File: src/rtl/fetch_prefetch_buffer.sv
// fetch_prefetch_buffer
// Owns the fetch PC, keeps up to DEPTH in-order imem requests in flight and
// buffers returned words in a DEPTH-entry FIFO that feeds decode through a
// valid/ready handshake. A redirect flushes the FIFO, marks every request
// still in flight as stale (to be discarded on return) and restarts fetch.
module fetch_prefetch_buffer #(
  parameter int unsigned     XLEN     = 32,
  parameter int unsigned     DEPTH    = 4,
  parameter logic [XLEN-1:0] RESET_PC = '0
) (
  input  logic            clk,
  input  logic            reset,
  output logic            imem_req_o,
  output logic [XLEN-1:0] imem_addr_o,
  input  logic            imem_gnt_i,
  input  logic            imem_rvalid_i,
  input  logic [XLEN-1:0] imem_rdata_i,
  input  logic            redirect_i,
  input  logic [XLEN-1:0] redirect_pc_i,
  output logic            instr_valid_o,
  input  logic            instr_ready_i,
  output logic [XLEN-1:0] instr_o,
  output logic [XLEN-1:0] instr_pc_o
);

  localparam int unsigned PW = (DEPTH > 1) ? $clog2(DEPTH) : 1;
  localparam int unsigned CW = $clog2(DEPTH) + 1;
  localparam logic [CW:0] DEPTH_SUM = (CW + 1)'(DEPTH);
  localparam logic [XLEN-1:0] WORD_MASK = ~(XLEN'(3));
  localparam logic [XLEN-1:0] PC_STEP = XLEN'(4);

  // Architectural state
  logic [XLEN-1:0] fetch_pc_reg, fetch_pc_next;
  logic [XLEN-1:0] resp_pc_reg, resp_pc_next;
  logic [PW-1:0]   rd_ptr_reg, rd_ptr_next;
  logic [PW-1:0]   wr_ptr_reg, wr_ptr_next;
  logic [CW-1:0]   occ_reg, occ_next;
  logic [CW-1:0]   outst_reg, outst_next;
  logic [CW-1:0]   disc_reg, disc_next;

  // FIFO payload storage (no reset needed: outputs are masked by occupancy)
  logic [XLEN-1:0] fifo_pc_mem    [DEPTH];
  logic [XLEN-1:0] fifo_instr_mem [DEPTH];
  logic [DEPTH-1:0] entry_wr_en;

  // Handshake qualifiers
  logic [CW:0]     credit_sum;
  logic            grant;
  logic            resp_ok;
  logic            resp_drop;
  logic            push;
  logic            pop;
  logic [XLEN-1:0] redirect_target;

  // Issue credit, handshake decode and decode-side outputs
  always_comb begin
    credit_sum      = {1'b0, occ_reg} + {1'b0, outst_reg};
    imem_req_o      = !reset && !redirect_i && (credit_sum < DEPTH_SUM);
    imem_addr_o     = fetch_pc_reg & WORD_MASK;
    redirect_target = redirect_pc_i & WORD_MASK;
    grant           = imem_req_o && imem_gnt_i;
    // A response with nothing outstanding is illegal and simply ignored.
    resp_ok         = imem_rvalid_i && (outst_reg != '0);
    resp_drop       = resp_ok && (disc_reg != '0);
    push            = resp_ok && (disc_reg == '0) && !redirect_i;
    instr_valid_o   = (occ_reg != '0) && !redirect_i;
    pop             = instr_valid_o && instr_ready_i;
    instr_o         = instr_valid_o ? fifo_instr_mem[rd_ptr_reg] : '0;
    instr_pc_o      = instr_valid_o ? fifo_pc_mem[rd_ptr_reg] : '0;
  end

  // Next-state: redirect wins over everything else in the cycle
  always_comb begin
    fetch_pc_next = fetch_pc_reg;
    resp_pc_next  = resp_pc_reg;
    rd_ptr_next   = rd_ptr_reg;
    wr_ptr_next   = wr_ptr_reg;
    occ_next      = occ_reg;
    outst_next    = outst_reg;
    disc_next     = disc_reg;
    if (redirect_i) begin
      // Every request still in flight after this edge returns stale data.
      fetch_pc_next = redirect_target;
      resp_pc_next  = redirect_target;
      rd_ptr_next   = '0;
      wr_ptr_next   = '0;
      occ_next      = '0;
      outst_next    = outst_reg - CW'(resp_ok);
      disc_next     = outst_reg - CW'(resp_ok);
    end else begin
      if (grant) begin
        fetch_pc_next = fetch_pc_reg + PC_STEP;
      end
      if (push) begin
        resp_pc_next = resp_pc_reg + PC_STEP;
        wr_ptr_next  = wr_ptr_reg + PW'(1);
      end
      if (pop) begin
        rd_ptr_next = rd_ptr_reg + PW'(1);
      end
      if (resp_drop) begin
        disc_next = disc_reg - CW'(1);
      end
      outst_next = outst_reg + CW'(grant) - CW'(resp_ok);
      occ_next   = occ_reg + CW'(push) - CW'(pop);
    end
  end

  // State registers with synchronous reset
  always_ff @(posedge clk) begin
    if (reset) begin
      fetch_pc_reg <= RESET_PC;
      resp_pc_reg  <= RESET_PC;
      rd_ptr_reg   <= '0;
      wr_ptr_reg   <= '0;
      occ_reg      <= '0;
      outst_reg    <= '0;
      disc_reg     <= '0;
    end else begin
      fetch_pc_reg <= fetch_pc_next;
      resp_pc_reg  <= resp_pc_next;
      rd_ptr_reg   <= rd_ptr_next;
      wr_ptr_reg   <= wr_ptr_next;
      occ_reg      <= occ_next;
      outst_reg    <= outst_next;
      disc_reg     <= disc_next;
    end
  end

  // Per-entry write enables for the payload storage
  generate
    for (genvar gi = 0; gi < DEPTH; gi++) begin : g_entry_we
      assign entry_wr_en[gi] = push && (wr_ptr_reg == PW'(gi));
    end
  endgenerate

  // Payload write: the response word tagged with the PC it was fetched from
  always_ff @(posedge clk) begin
    for (int i = 0; i < DEPTH; i++) begin
      if (entry_wr_en[i]) begin
        fifo_pc_mem[i]    <= resp_pc_reg;
        fifo_instr_mem[i] <= imem_rdata_i;
      end
    end
  end

  // Memory must never return a word that was not requested
  rvalid_needs_outstanding: assert property (
    @(posedge clk) disable iff (reset) !(imem_rvalid_i && (outst_reg == '0))
  );

endmodule

File: config.mk
export PLATFORM = ihp-sg13g2
export DESIGN_NAME = fetch_prefetch_buffer
export DESIGN_NICKNAME = d
export VERILOG_FILES = /design/src/rtl/fetch_prefetch_buffer.sv
export SDC_FILE = /design/constraint.sdc
export NUM_CORES = 1
export LEC_CHECK = 0
export BUFFER_PORTS_ARGS = -buffer_cell sg13g2_buf_2
export CORE_MARGIN = 20
export CORE_UTILIZATION = 55
export DETAILED_ROUTE_END_ITERATION = 7
export GPL_ROUTABILITY_DRIVEN = 0
export PLACE_DENSITY = 0.78
export SYNTH_ARGS = -nofsm -noshare
export SYNTH_HDL_FRONTEND = slang
export SYNTH_SLANG_ARGS = --single-unit
File: constraint.sdc
create_clock -name clk -period 3.9 [get_ports clk]
set_input_delay 0.585 -clock clk [delete_from_list [all_inputs] [get_ports clk]]
set_output_delay 0.585 -clock clk [all_outputs]
set_load 0.02 [all_outputs]
==> key figures, run 1 <==
Min path
  • Worst Hold Launch: fifo_pc_mem[3][26]
  • Worst hold stages: 2
  • Hold crit path type: reg -> reg
  • Hold Path Sink: fifo_pc_mem[3][26]

Floorplanning
  • Chip Height: roughly 270 microns
  • Well tap count: 0
  • Die Area: ~74000 sq um
  • # IOs: 168
  • Std cell rows: 60
  • CORE AREA: 52500 sq um
  • Initial core utilization: 0.564
  • Die width: between 200 and 300 microns

Yosys
  • Mapped Area: around 30000 sq um
  • Predominant post-synthesis flop cell: dfrbpq_1
  • Synth area leader: dfrbpq_1
  • Synth cell types: 38
  • Synth Register Bits: roughly 320
  • Post-Synthesis Cells: ~1300
  • Yosys warning count: 1
  • Ranking of synthesized cells by area: dfrbpq_1 (53%), mux2_1 (15%), mux4_1 (8.0%)
  • Avg Cell Area, Syn: approximately 23 sq um
  • Post-synth top area share: 0.535
  • Seq/Total Area, Yosys: 0.535

Detailed routing
  • DRT Pass-1 Iters: 4
  • Routed vias/inst: 5.91
  • DRT iter0 DRCs: ~480
  • Via count: 10700
  • DRT Wirelength: 51.8 mm
  • DRC: 0
  • DR WL/cell: approximately 29 microns
  • Remaining antenna violation count: 0

Timing
  • Final slew viol count: 0
  • Setup Skew: 5.38 ps
  • Total Neg Setup Slack: 0 ps
  • Minimum clock period: roughly 2500 ps
  • RSZ-0062 raised after global routing: false
  • Slew @ Worst Pin: about 530 ps
  • Worst rel slew slack: 0.787
  • Fin crit share: 0.637
  • Hold Slack: between 200 and 300 ps
  • Final hold vios: 0
  • Max-fanout violation count: 0
  • Fmax: 402 MHz
  • Final Setup Violations: 0

Placed design
  • Placed cells: roughly 1800
  • HPWL after DPL: 40.3 mm
  • IO Port Bufs: roughly 160

Worst setup path
  • Arrival time worst endpoint: between 1500 and 2000 ps
  • Worst EP required: 3310 ps
  • R2r worst-path depth: 7
  • Reg2reg end: fifo_instr_mem[0][31]
  • R2R Setup Slk: between 1500 and 2000 ps
  • CP Max Fanout: 8
  • Worst r2r src: outst_reg[2]
  • Critical Setup Path Class: in -> out
  • Startpoint types: input port
  • Crit path capture type: output pin

Clocking
  • H-tree level count: 3
  • Gates resized, CTS repair: 0
  • Worst-path clk slew: approximately 30 ps
  • Inserted Clock Buffers: 50
  • Clock sink count: between 300 and 400
  • Clock root buffer: buf_8
  • TritonCTS clock tree: built
  • Clock Tree Buf Depth: 3
  • Worst-Skew Late Latency: just over 300 ps
  • CTS Hold Bufs: 0
  • Setup Fix Bufs, Post-CTS: 0

Cells and area
  • Layout Cells excl Fill: roughly 1800
  • Register with the most flip-flops: fifo_instr_mem
  • Layout cell share with drive strength beyond 1: 0.139
  • Max reg flops: approximately 130
  • Ant diodes: 0
  • Synth-to-Final Area Change: 18.5%
  • Nets: about 1900
  • Layout filler cell count: 2300
  • Largest regs: fifo_instr_mem: 128 flops, fifo_pc_mem: 120 flops

Status
  • Status: finished, final reports clean

Global route
  • Vias in the first global route: 11600
  • First-pass GRT wire length: about 80 mm
  • Largest net degree at the start of global routing: 9
  • All-layer global routing usage: 0.0904
  • GR Overflow Total: 0
  • Initial antenna violation count: 0

Power and ir drop
  • Leakage power figure: roughly 1.3 uW
  • Power, Total: approximately 8900 uW
  • Power per standard cell area: approximately 250 nW/um^2
  • Max VDD drop: around 0.0034 V

Flow run
  • Max-Cap Viols: 0
[cells in the mapped netlist, types with 16 or more instances]
cell and instances:
or2_1 18, buf_1 58, dfrbpq_1 323, nand3_1 36
nand4_1 19, buf_2 24, mux2_1 244, nor3_1 22
and2_1 77, buf_4 32, o21ai_1 37, a22oi_1 19
inv_1 16, buf_8 24, and4_1 30, mux4_1 62
a21oi_1 48, nand2_1 33, nor2_1 36, and3_1 17
[stage by stage]
step / instance area (sq um) / setup slack (ps) / util
6_report: 35100 / 1420 / 0.668
5_1_grt: 35100 / 1190 / 0.668
4_1_cts: 35100 / 1340 / 0.668
3_5_place_dp: 32600 / 1280 / 0.622
3_3_place_gp: 32600 / 1270 / 0.622
2_1_floorplan: 32000 / 1980 / -
[worst max-delay path: stages]
cell    delay [ps]
buf_2          120
nor2_1         400
buf_1          270
buf_1          150
buf_1          160
and2_1         120
buf_2          100
[worst max path at each step]
stage	from	to	slack (ps)	cells after the start
2_1_floorplan	redirect_i	instr_pc_o[22]	1980	6
3_3_place_gp	redirect_i	fifo_instr_mem[3][29]	1270	7
3_5_place_dp	redirect_i	fifo_instr_mem[3][26]	1280	7
4_1_cts	redirect_i	instr_o[17]	1340	7
5_1_grt	occ_reg[1]	instr_o[17]	1190	7
6_report	redirect_i	instr_o[17]	1420	7
[final cells by class]
| class | instances | area (sq um) | share of cell area |
|---|---|---|---|
| Tie cell | 327 | 2370 | 0.0677 |
| Timing Repair Buffer | 283 | 2350 | 0.0669 |
| Multi-Input combinational cell | 804 | 12000 | 0.342 |
| Inverter | 16 | 87.1 | 0.00248 |
| Sequential cell | 323 | 15800 | 0.451 |
| Clock buffer | 58 | 2430 | 0.0694 |
[power breakdown]
group          internal [uW]  switching (uW)
Combinational            479             299
Clock                   1980             972
Sequential              5020             158
Total                   7480            1430
[layout by cell type (no fill, tap or decap), drive strengths merged, types with 17 or more instances in the layout]
cell type and n:
a22oi 19, and4 30, buf 341, nor2 39
and2 77, nand4 19, mux2 244, tiehi 323
or2 18, nor4 27, nor3 27, o21ai 37
nand2 33, dfrbpq 323, mux4 62, a21oi 56
nand3 36, and3 17
[metal layers]
metal,global-route usage,wire (microns),up-vias
Metal4,0.000819,883,0
Metal1,-,-,5692
Metal2,0.222,27700,4852
Metal5,0,0,-
Metal3,0.146,23200,154
[cells by family (layout without fill, tap and decap cells)]
logic type                Yosys count  count (layout)  share of synthesized area
other                               2             327                   0.000490
AOI/OAI and AO/OA                 126             126                     0.0434
and+or+nand+nor                   346             346                      0.120
xor gates and xnor gates           26              26                     0.0128
buffers and inverters             154             357                     0.0593
DFF                               323             323                      0.535
muxes                             306             306                      0.229
(Power assumes the default switching activity.)
==> run 2: changes to the inputs <==
==> constraint.sdc (replaced) <==
create_clock -name clk -period 2.6 [get_ports clk]
set_input_delay 0.39 -clock clk [delete_from_list [all_inputs] [get_ports clk]]
set_output_delay 0.39 -clock clk [all_outputs]
set_load 0.02 [all_outputs]
==> run 2 against run 1 <==
Net effect:
- utilization rose by 0.11 points
- sequential share of layout area is 0.072 points lower
- clock skew increased by 13 ps
- routed wire length grew 1.2%
- largest power group unchanged
- clock power increased by 51%
- critical path type is now reg -> out
- via count increased by 0.89%
==> key figures, run 2 (synthesized netlist as in run 1, its figures left out) <==
Status
  • Status: finished, final reports clean

Clocking
  • Clock Tree Buf Depth: 3 (unchanged)
  • Worst-Skew Late Latency: 330 ps (+20 ps)
  • Clock sink count: 323 (unchanged)
  • Inserted Clock Buffers: 50 (unchanged)
  • TritonCTS clock tree: built
  • Setup Fix Bufs, Post-CTS: 0 (unchanged)
  • CTS Hold Bufs: 0 (unchanged)
  • Clock root buffer: buf_8
  • Gates resized, CTS repair: 0 (unchanged)
  • H-tree level count: 3 (unchanged)
  • Worst-path clk slew: 30 ps (about the same)

Worst setup path
  • Startpoint types: flop
  • Worst EP required: 2210 ps (-1100 ps)
  • Worst r2r src: outst_reg[2]
  • CP Max Fanout: 8 (unchanged)
  • Crit path capture type: output pin
  • R2r worst-path depth: 6 (-1)
  • Critical Setup Path Class: reg -> out
  • R2R Setup Slk: 810 ps (-990 ps)
  • Reg2reg end: fifo_pc_mem[0][19]
  • Arrival time worst endpoint: 1640 ps (-260 ps)

Detailed routing
  • Remaining antenna violation count: 0 (unchanged)
  • DRC: 0 (unchanged)
  • Routed vias/inst: 5.94 (+0.50%)
  • Via count: 10800 (+0.89%)
  • DRT Wirelength: 52.4 mm (+1.2%)
  • DRT Pass-1 Iters: 5 (+1)
  • DRT iter0 DRCs: 382 (-21%)
  • DR WL/cell: 28.8 microns (+0.82%)

Placed design
  • Area after DPL: 32700 sq um (+0.17%)
  • HPWL after DPL: 40.4 mm (+0.27%)
  • IO Port Bufs: 161 (unchanged)

Floorplanning
  • Die width: 272 microns (unchanged)
  • # IOs: 168 (unchanged)
  • Die Area: 74000 sq um (unchanged)
  • Chip Height: 272 microns (unchanged)
  • Well tap count: 0 (unchanged)
  • Std cell rows: 60 (unchanged)
  • CORE AREA: 52500 sq um (unchanged)
  • Initial core utilization: 0.564 (unchanged)

Timing
  • Fin crit share: 0.782
  • Total Neg Setup Slack: 0 ps (unchanged)
  • Worst rel slew slack: 0.833 (+0.0462)
  • Minimum clock period: between 2000 and 2500 ps
  • Final slew viol count: 0 (unchanged)
  • Fmax: 492 MHz
  • Final Setup Violations: 0 (unchanged)
  • Slew @ Worst Pin: 418 ps (-116 ps)
  • Max-fanout violation count: 0 (unchanged)
  • Final hold vios: 0 (unchanged)
  • Setup Skew: 18.4 ps (+13.1 ps)
  • RSZ-0062 raised after global routing: false

Global route
  • Initial antenna violation count: 0 (unchanged)
  • GR Overflow Total: 0 (unchanged)
  • Vias in the first global route: 11600 (+0.53%)
  • Largest net degree at the start of global routing: 9 (unchanged)
  • All-layer global routing usage: 0.0919 (+0.00153)
  • First-pass GRT wire length: 81.0 mm (+1.4%)

Cells and area
  • Commonest cells after routing, fill and taps aside: dfrbpq_1 (323), tiehi (323), mux2_1 (244), buf_2 (165), buf_1 (125)
  • Synth-to-Final Area Change: 18.7%
  • Ant diodes: 0 (unchanged)
  • Register with the most flip-flops: fifo_instr_mem
  • Max reg flops: 128 (unchanged)
  • Nets: 1882 (+0.37%)
  • Largest regs: fifo_instr_mem: 128 flops, fifo_pc_mem: 120 flops
  • Layout cell share with drive strength beyond 1: 0.140 (+0.00112)
  • Final Instance Area: 35100 sq um (+0.16%)

Min path
  • Worst hold stages: 3 (+1)
  • Hold Path Sink: fetch_pc_reg[14]
  • Hold crit path type: in -> reg
  • Worst Hold Launch: redirect_pc_i[14]

Power and ir drop
  • Power per standard cell area: 381 nW/um^2 (+50%)
  • Leakage power figure: 1.33 uW (-0.34%)
  • Max VDD drop: 0.00629 V (+84%)

Flow run
  • Max-Cap Viols: 0 (unchanged)
run 2: changes by cell type in the layout (fill, tap and decap cells not counted), sizes merged:
cell,delta
buf,+7
run 2: layout make-up:
cell class,instances,area (sq um)
Clock buffer,58,2430
Tie cell,327,2370
Fill cell,2297,17300
Sequential cell,323,15800
Multi-Input combinational cell,804,12000
Timing Repair Buffer,290,2400
Inverter,16,87.1
run 2: per-stage QoR:
stage               cells  power (uW)  utilization  hold slack, ps  worst slack (ps)
finish               1818       13400        0.669             250               566
global route         1818       13800        0.669             237               388
CTS                  1818       13400        0.669             225               469
detailed placement   1760        8970        0.623             282               593
global placement     1760        8920        0.623             273               622
floorplan            1608        8690            -             262              1070
run 2: worst max-delay path, cell delays in order (launching register included):
cell and delay (ps):
dfrbpq_1 310, buf_2 240, buf_2 260, mux4_1 310, and2_1 100, buf_2 100
run 2: how the worst max path moves through the flow:
stage / startpoint / to / cells after the start / slack (ps)
floorplan: redirect_i / instr_pc_o[22] / 6 / 1070
global placement: imem_rvalid_i / fifo_pc_mem[0][5] / 7 / 620
detailed placement: imem_rvalid_i / fifo_instr_mem[0][23] / 7 / 590
CTS: flop / instr_o[17] / 5 / 470
global route: occ_reg[1] / instr_pc_o[14] / 6 / 390
finish: flop / instr_o[17] / 5 / 570
run 2: power breakdown:
group          switching (uW)  total (uW)  internal (uW)
Clock                    1490        4470           2970
Combinational             441        1160            719
Sequential                240        7770           7530
run 2: per-layer routing:
layer / up-vias / global-route usage / wire length [microns]
Metal1: 5706 / - / -
Metal3: 211 / 0.151 / 23700
Metal2: 4872 / 0.224 / 27400
Metal4: 4 / 0.000234 / 1250
Metal5: - / 0 / 16
==> run 3: changes to the inputs <==
--- a/config.mk
+++ b/config.mk
@@ -7,10 +7,10 @@
 export LEC_CHECK = 0
 export BUFFER_PORTS_ARGS = -buffer_cell sg13g2_buf_2
 export CORE_MARGIN = 20
-export CORE_UTILIZATION = 55
+export CORE_UTILIZATION = 53
 export DETAILED_ROUTE_END_ITERATION = 7
 export GPL_ROUTABILITY_DRIVEN = 0
-export PLACE_DENSITY = 0.78
+export PLACE_DENSITY = 0.79
 export SYNTH_ARGS = -nofsm -noshare
 export SYNTH_HDL_FRONTEND = slang
 export SYNTH_SLANG_ARGS = --single-unit
==> constraint.sdc (replaced) <==
create_clock -name clk -period 1.66 [get_ports clk]
set_input_delay 0.249 -clock clk [delete_from_list [all_inputs] [get_ports clk]]
set_output_delay 0.249 -clock clk [all_outputs]
set_load 0.02 [all_outputs]
==> run 3 against run 2 <==
Net effect:
- critical path depth is 1 higher
- sequential share of layout area is 0.49 points lower
- setup slack worse by 470 ps
- die area is 3.2% higher
- non-clock buffer count is 21 higher
- total power is 57% higher
- count of clock-buffer cells in the layout stayed put
- worst hold slack worse by 130 ps
- utilization is 1.6 points lower
- largest cell class unchanged
- largest power group unchanged
- highest routed layer is now Metal4
==> key figures, run 3 (synthesized netlist as in run 1, its figures left out) <==
Placed design
  • HPWL after DPL: 41.7 mm (+3.4%)
  • IO Port Bufs: 161 (unchanged)
  • Dpl ws: 89.2 ps (-504 ps)

Cells and area
  • Commonest cells after routing, fill and taps aside: tiehi (323), dfrbpq_1 (318), mux2_1 (244), buf_2 (204), buf_1 (93)
  • Ant diodes: 0 (unchanged)
  • Layout cell share with drive strength beyond 1: 0.171 (+0.0310)
  • Synth-to-Final Area Change: 20.1%
  • Largest regs: fifo_instr_mem: 128 flops, fifo_pc_mem: 120 flops
  • Nets: 1903 (+1.1%)
  • Final Util: 0.654 (-0.0155)
  • Commonest non-fill, non-tap cell in the layout: tiehi
  • Register with the most flip-flops: fifo_instr_mem
  • Layout filler cell count: 2438 (+6.1%)
  • Max reg flops: 128 (unchanged)

Clocking
  • Worst-path clk slew: 30 ps (about the same)
  • CTS Hold Bufs: 0 (unchanged)
  • H-tree level count: 3 (unchanged)
  • Clock root buffer: buf_8
  • Worst-Skew Late Latency: 330 ps (about the same)
  • Inserted Clock Buffers: 50 (unchanged)
  • Clock sink count: 323 (unchanged)
  • TritonCTS clock tree: built
  • Clock Tree Buf Depth: 3 (unchanged)

Status
  • Status: finished, final reports clean

Timing
  • Final Setup Violations: 0 (unchanged)
  • Final slew viol count: 0 (unchanged)
  • Slew @ Worst Pin: 285 ps (-133 ps)
  • Total Neg Setup Slack: 0 ps (unchanged)
  • Hold Slack: 120 ps (-131 ps)
  • Fin crit share: 0.940
  • Worst rel slew slack: 0.887 (+0.0530)
  • Fmax: 641 MHz
  • Max-fanout violation count: 0 (unchanged)
  • RSZ-0062 raised after global routing: false
  • Minimum clock period: about 1600 ps
  • Setup Skew: 10.0 ps (-8.43 ps)
  • Final hold vios: 0 (unchanged)
  • Worst setup margin: 99.6 ps (-466 ps)

Power and ir drop
  • Sw Share: 0.162 (-0.000179)
  • Max VDD drop: 0.0159 V (+150%)
  • Clock network power share: 0.333 (about the same)
  • Int Pwr: 17600 uW (+57%)
  • Net switching power figure: 3400 uW (+57%)
  • Logic pwr share: 0.088 (about the same)
  • Power per standard cell area: 591 nW/um^2 (+55%)
  • Sequential Power Share: 0.579 (about the same)
  • Leakage power figure: 1.43 uW (+7.4%)

Floorplanning
  • Initial core utilization: 0.545 (-0.0194)
  • # IOs: 168 (unchanged)
  • Die Area: 76300 sq um (+3.2%)
  • CORE AREA: 54300 sq um (+3.6%)
  • Chip Height: 276 microns (+1.6%)
  • Std cell rows: 61 (+1.7%)
  • Die width: 276 microns (+1.6%)
  • Well tap count: 0 (unchanged)

Worst setup path
  • Arrival time worst endpoint: 1740 ps (+100 ps)
  • Top Family by Delay on Critical Path: simple AND/OR/NAND/NOR gates
  • Critical Setup Path Class: reg -> reg
  • Critical-path top delay cell: or4_1
  • Worst Setup EP: fetch_pc_reg[28]
  • Crit path capture type: flop
  • R2R Setup Slk: 100 ps (-710 ps)
  • CP cell instances: nand4_1 > or4_1 > nor2_2 > buf_1 > a221oi_1 > nor3_1
  • R2r worst-path depth: 6 (unchanged)
  • Worst r2r src: fetch_pc_reg[9]
  • Count of buffer and inverter cells on the critical path: 1 (-2)
  • Startpoint types: flop
  • Worst path max stage delay: 380 ps (+70 ps)
  • Worst EP required: 1840 ps (-370 ps)
  • CP Max Fanout: 8 (unchanged)
  • Reg2reg end: fetch_pc_reg[28]
  • Cell count along the critical path: 6 (+1)
  • Setup crit start: fetch_pc_reg[9]

Detailed routing
  • DRT Wirelength: 54.0 mm (+3.0%)
  • DR WL/cell: 29.3 microns (+1.9%)
  • DRT iter0 DRCs: 496 (+30%)
  • Remaining antenna violation count: 0 (unchanged)
  • DRT Pass-1 Iters: 5 (unchanged)
  • Routed vias/inst: 5.95 (+0.31%)
  • DRC: 0 (unchanged)
  • Via count: 11000 (+1.5%)

Flow run
  • Max-Cap Viols: 0 (unchanged)

Global route
  • Vias in the first global route: 11800 (+1.8%)
  • GR Overflow Total: 0 (unchanged)
  • Largest net degree at the start of global routing: 9 (unchanged)
  • First-pass GRT wire length: 82.2 mm (+1.5%)
  • Initial antenna violation count: 0 (unchanged)
  • All-layer global routing usage: 0.0899 (-0.00197)

Min path
  • Hold crit path type: in -> reg
==> run 3: routing by layer <==
layer | routed length [microns] | GRT usage | share of wire
Metal2 | 28200 | 0.216 | 0.52
Metal5 | 0 | 0 | 0
Metal4 | 1050 | 0.000617 | 0.019
Metal3 | 24700 | 0.149 | 0.46
==> run 3: timing repair <==
| action | in CTS | in global routing |
|---|---|---|
| setup buffers | 0 | 1 |
| setup endpoints to repair | 49 | 52 |
| gates resized for setup | 8 | 10 |
| pin swaps | 0 | 1 |
==> run 3: worst min-delay path by stage <==
stage,startpoint,endpoint,cells after the start
floorplan,fifo_pc_mem[1][17],fifo_pc_mem[1][17],2
global placement,fifo_pc_mem[2][26],fifo_pc_mem[2][26],2
detailed placement,fifo_pc_mem[3][26],fifo_pc_mem[3][26],2
CTS,redirect_pc_i[14],fetch_pc_reg[14],3
global route,redirect_pc_i[14],fetch_pc_reg[14],3
finish,redirect_pc_i[14],fetch_pc_reg[14],3
==> run 3: cell type report <==
type                    instances  area [sq um]  share of cell area
flip-flops and latches        323         15800               0.446
multi-input cells             804         12000               0.338
repair buffers                311          2790              0.0786
clock buffers                  58          2430              0.0685
tie cells                     327          2370              0.0668
inverters                      16          87.1             0.00245
==> run 3: power groups by stage <==
stage               sequential, uW  clock (uW)  combinational (uW)
global route                 12200        7290                2010
finish                       12200        6990                1850
floorplan                    12100           0                1510
detailed placement           12200           0                1830
global placement             12200           0                1790
CTS                          12200        7040                1860
==> run 3: through the flow <==
step / instances / instance area, sq um / power [uW]
floorplan: 1608 / 32000 / 13600
global placement: 1780 / 33000 / 14000
detailed placement: 1780 / 33000 / 14100
CTS: 1838 / 35500 / 21100
global route: 1839 / 35500 / 21500
finish: 1839 / 35500 / 21000
==> run 3: tightest hold or removal path, cell delays in order <==
cell and delay (ps):
buf_2 70, nand3_1 50, o21ai_1 40
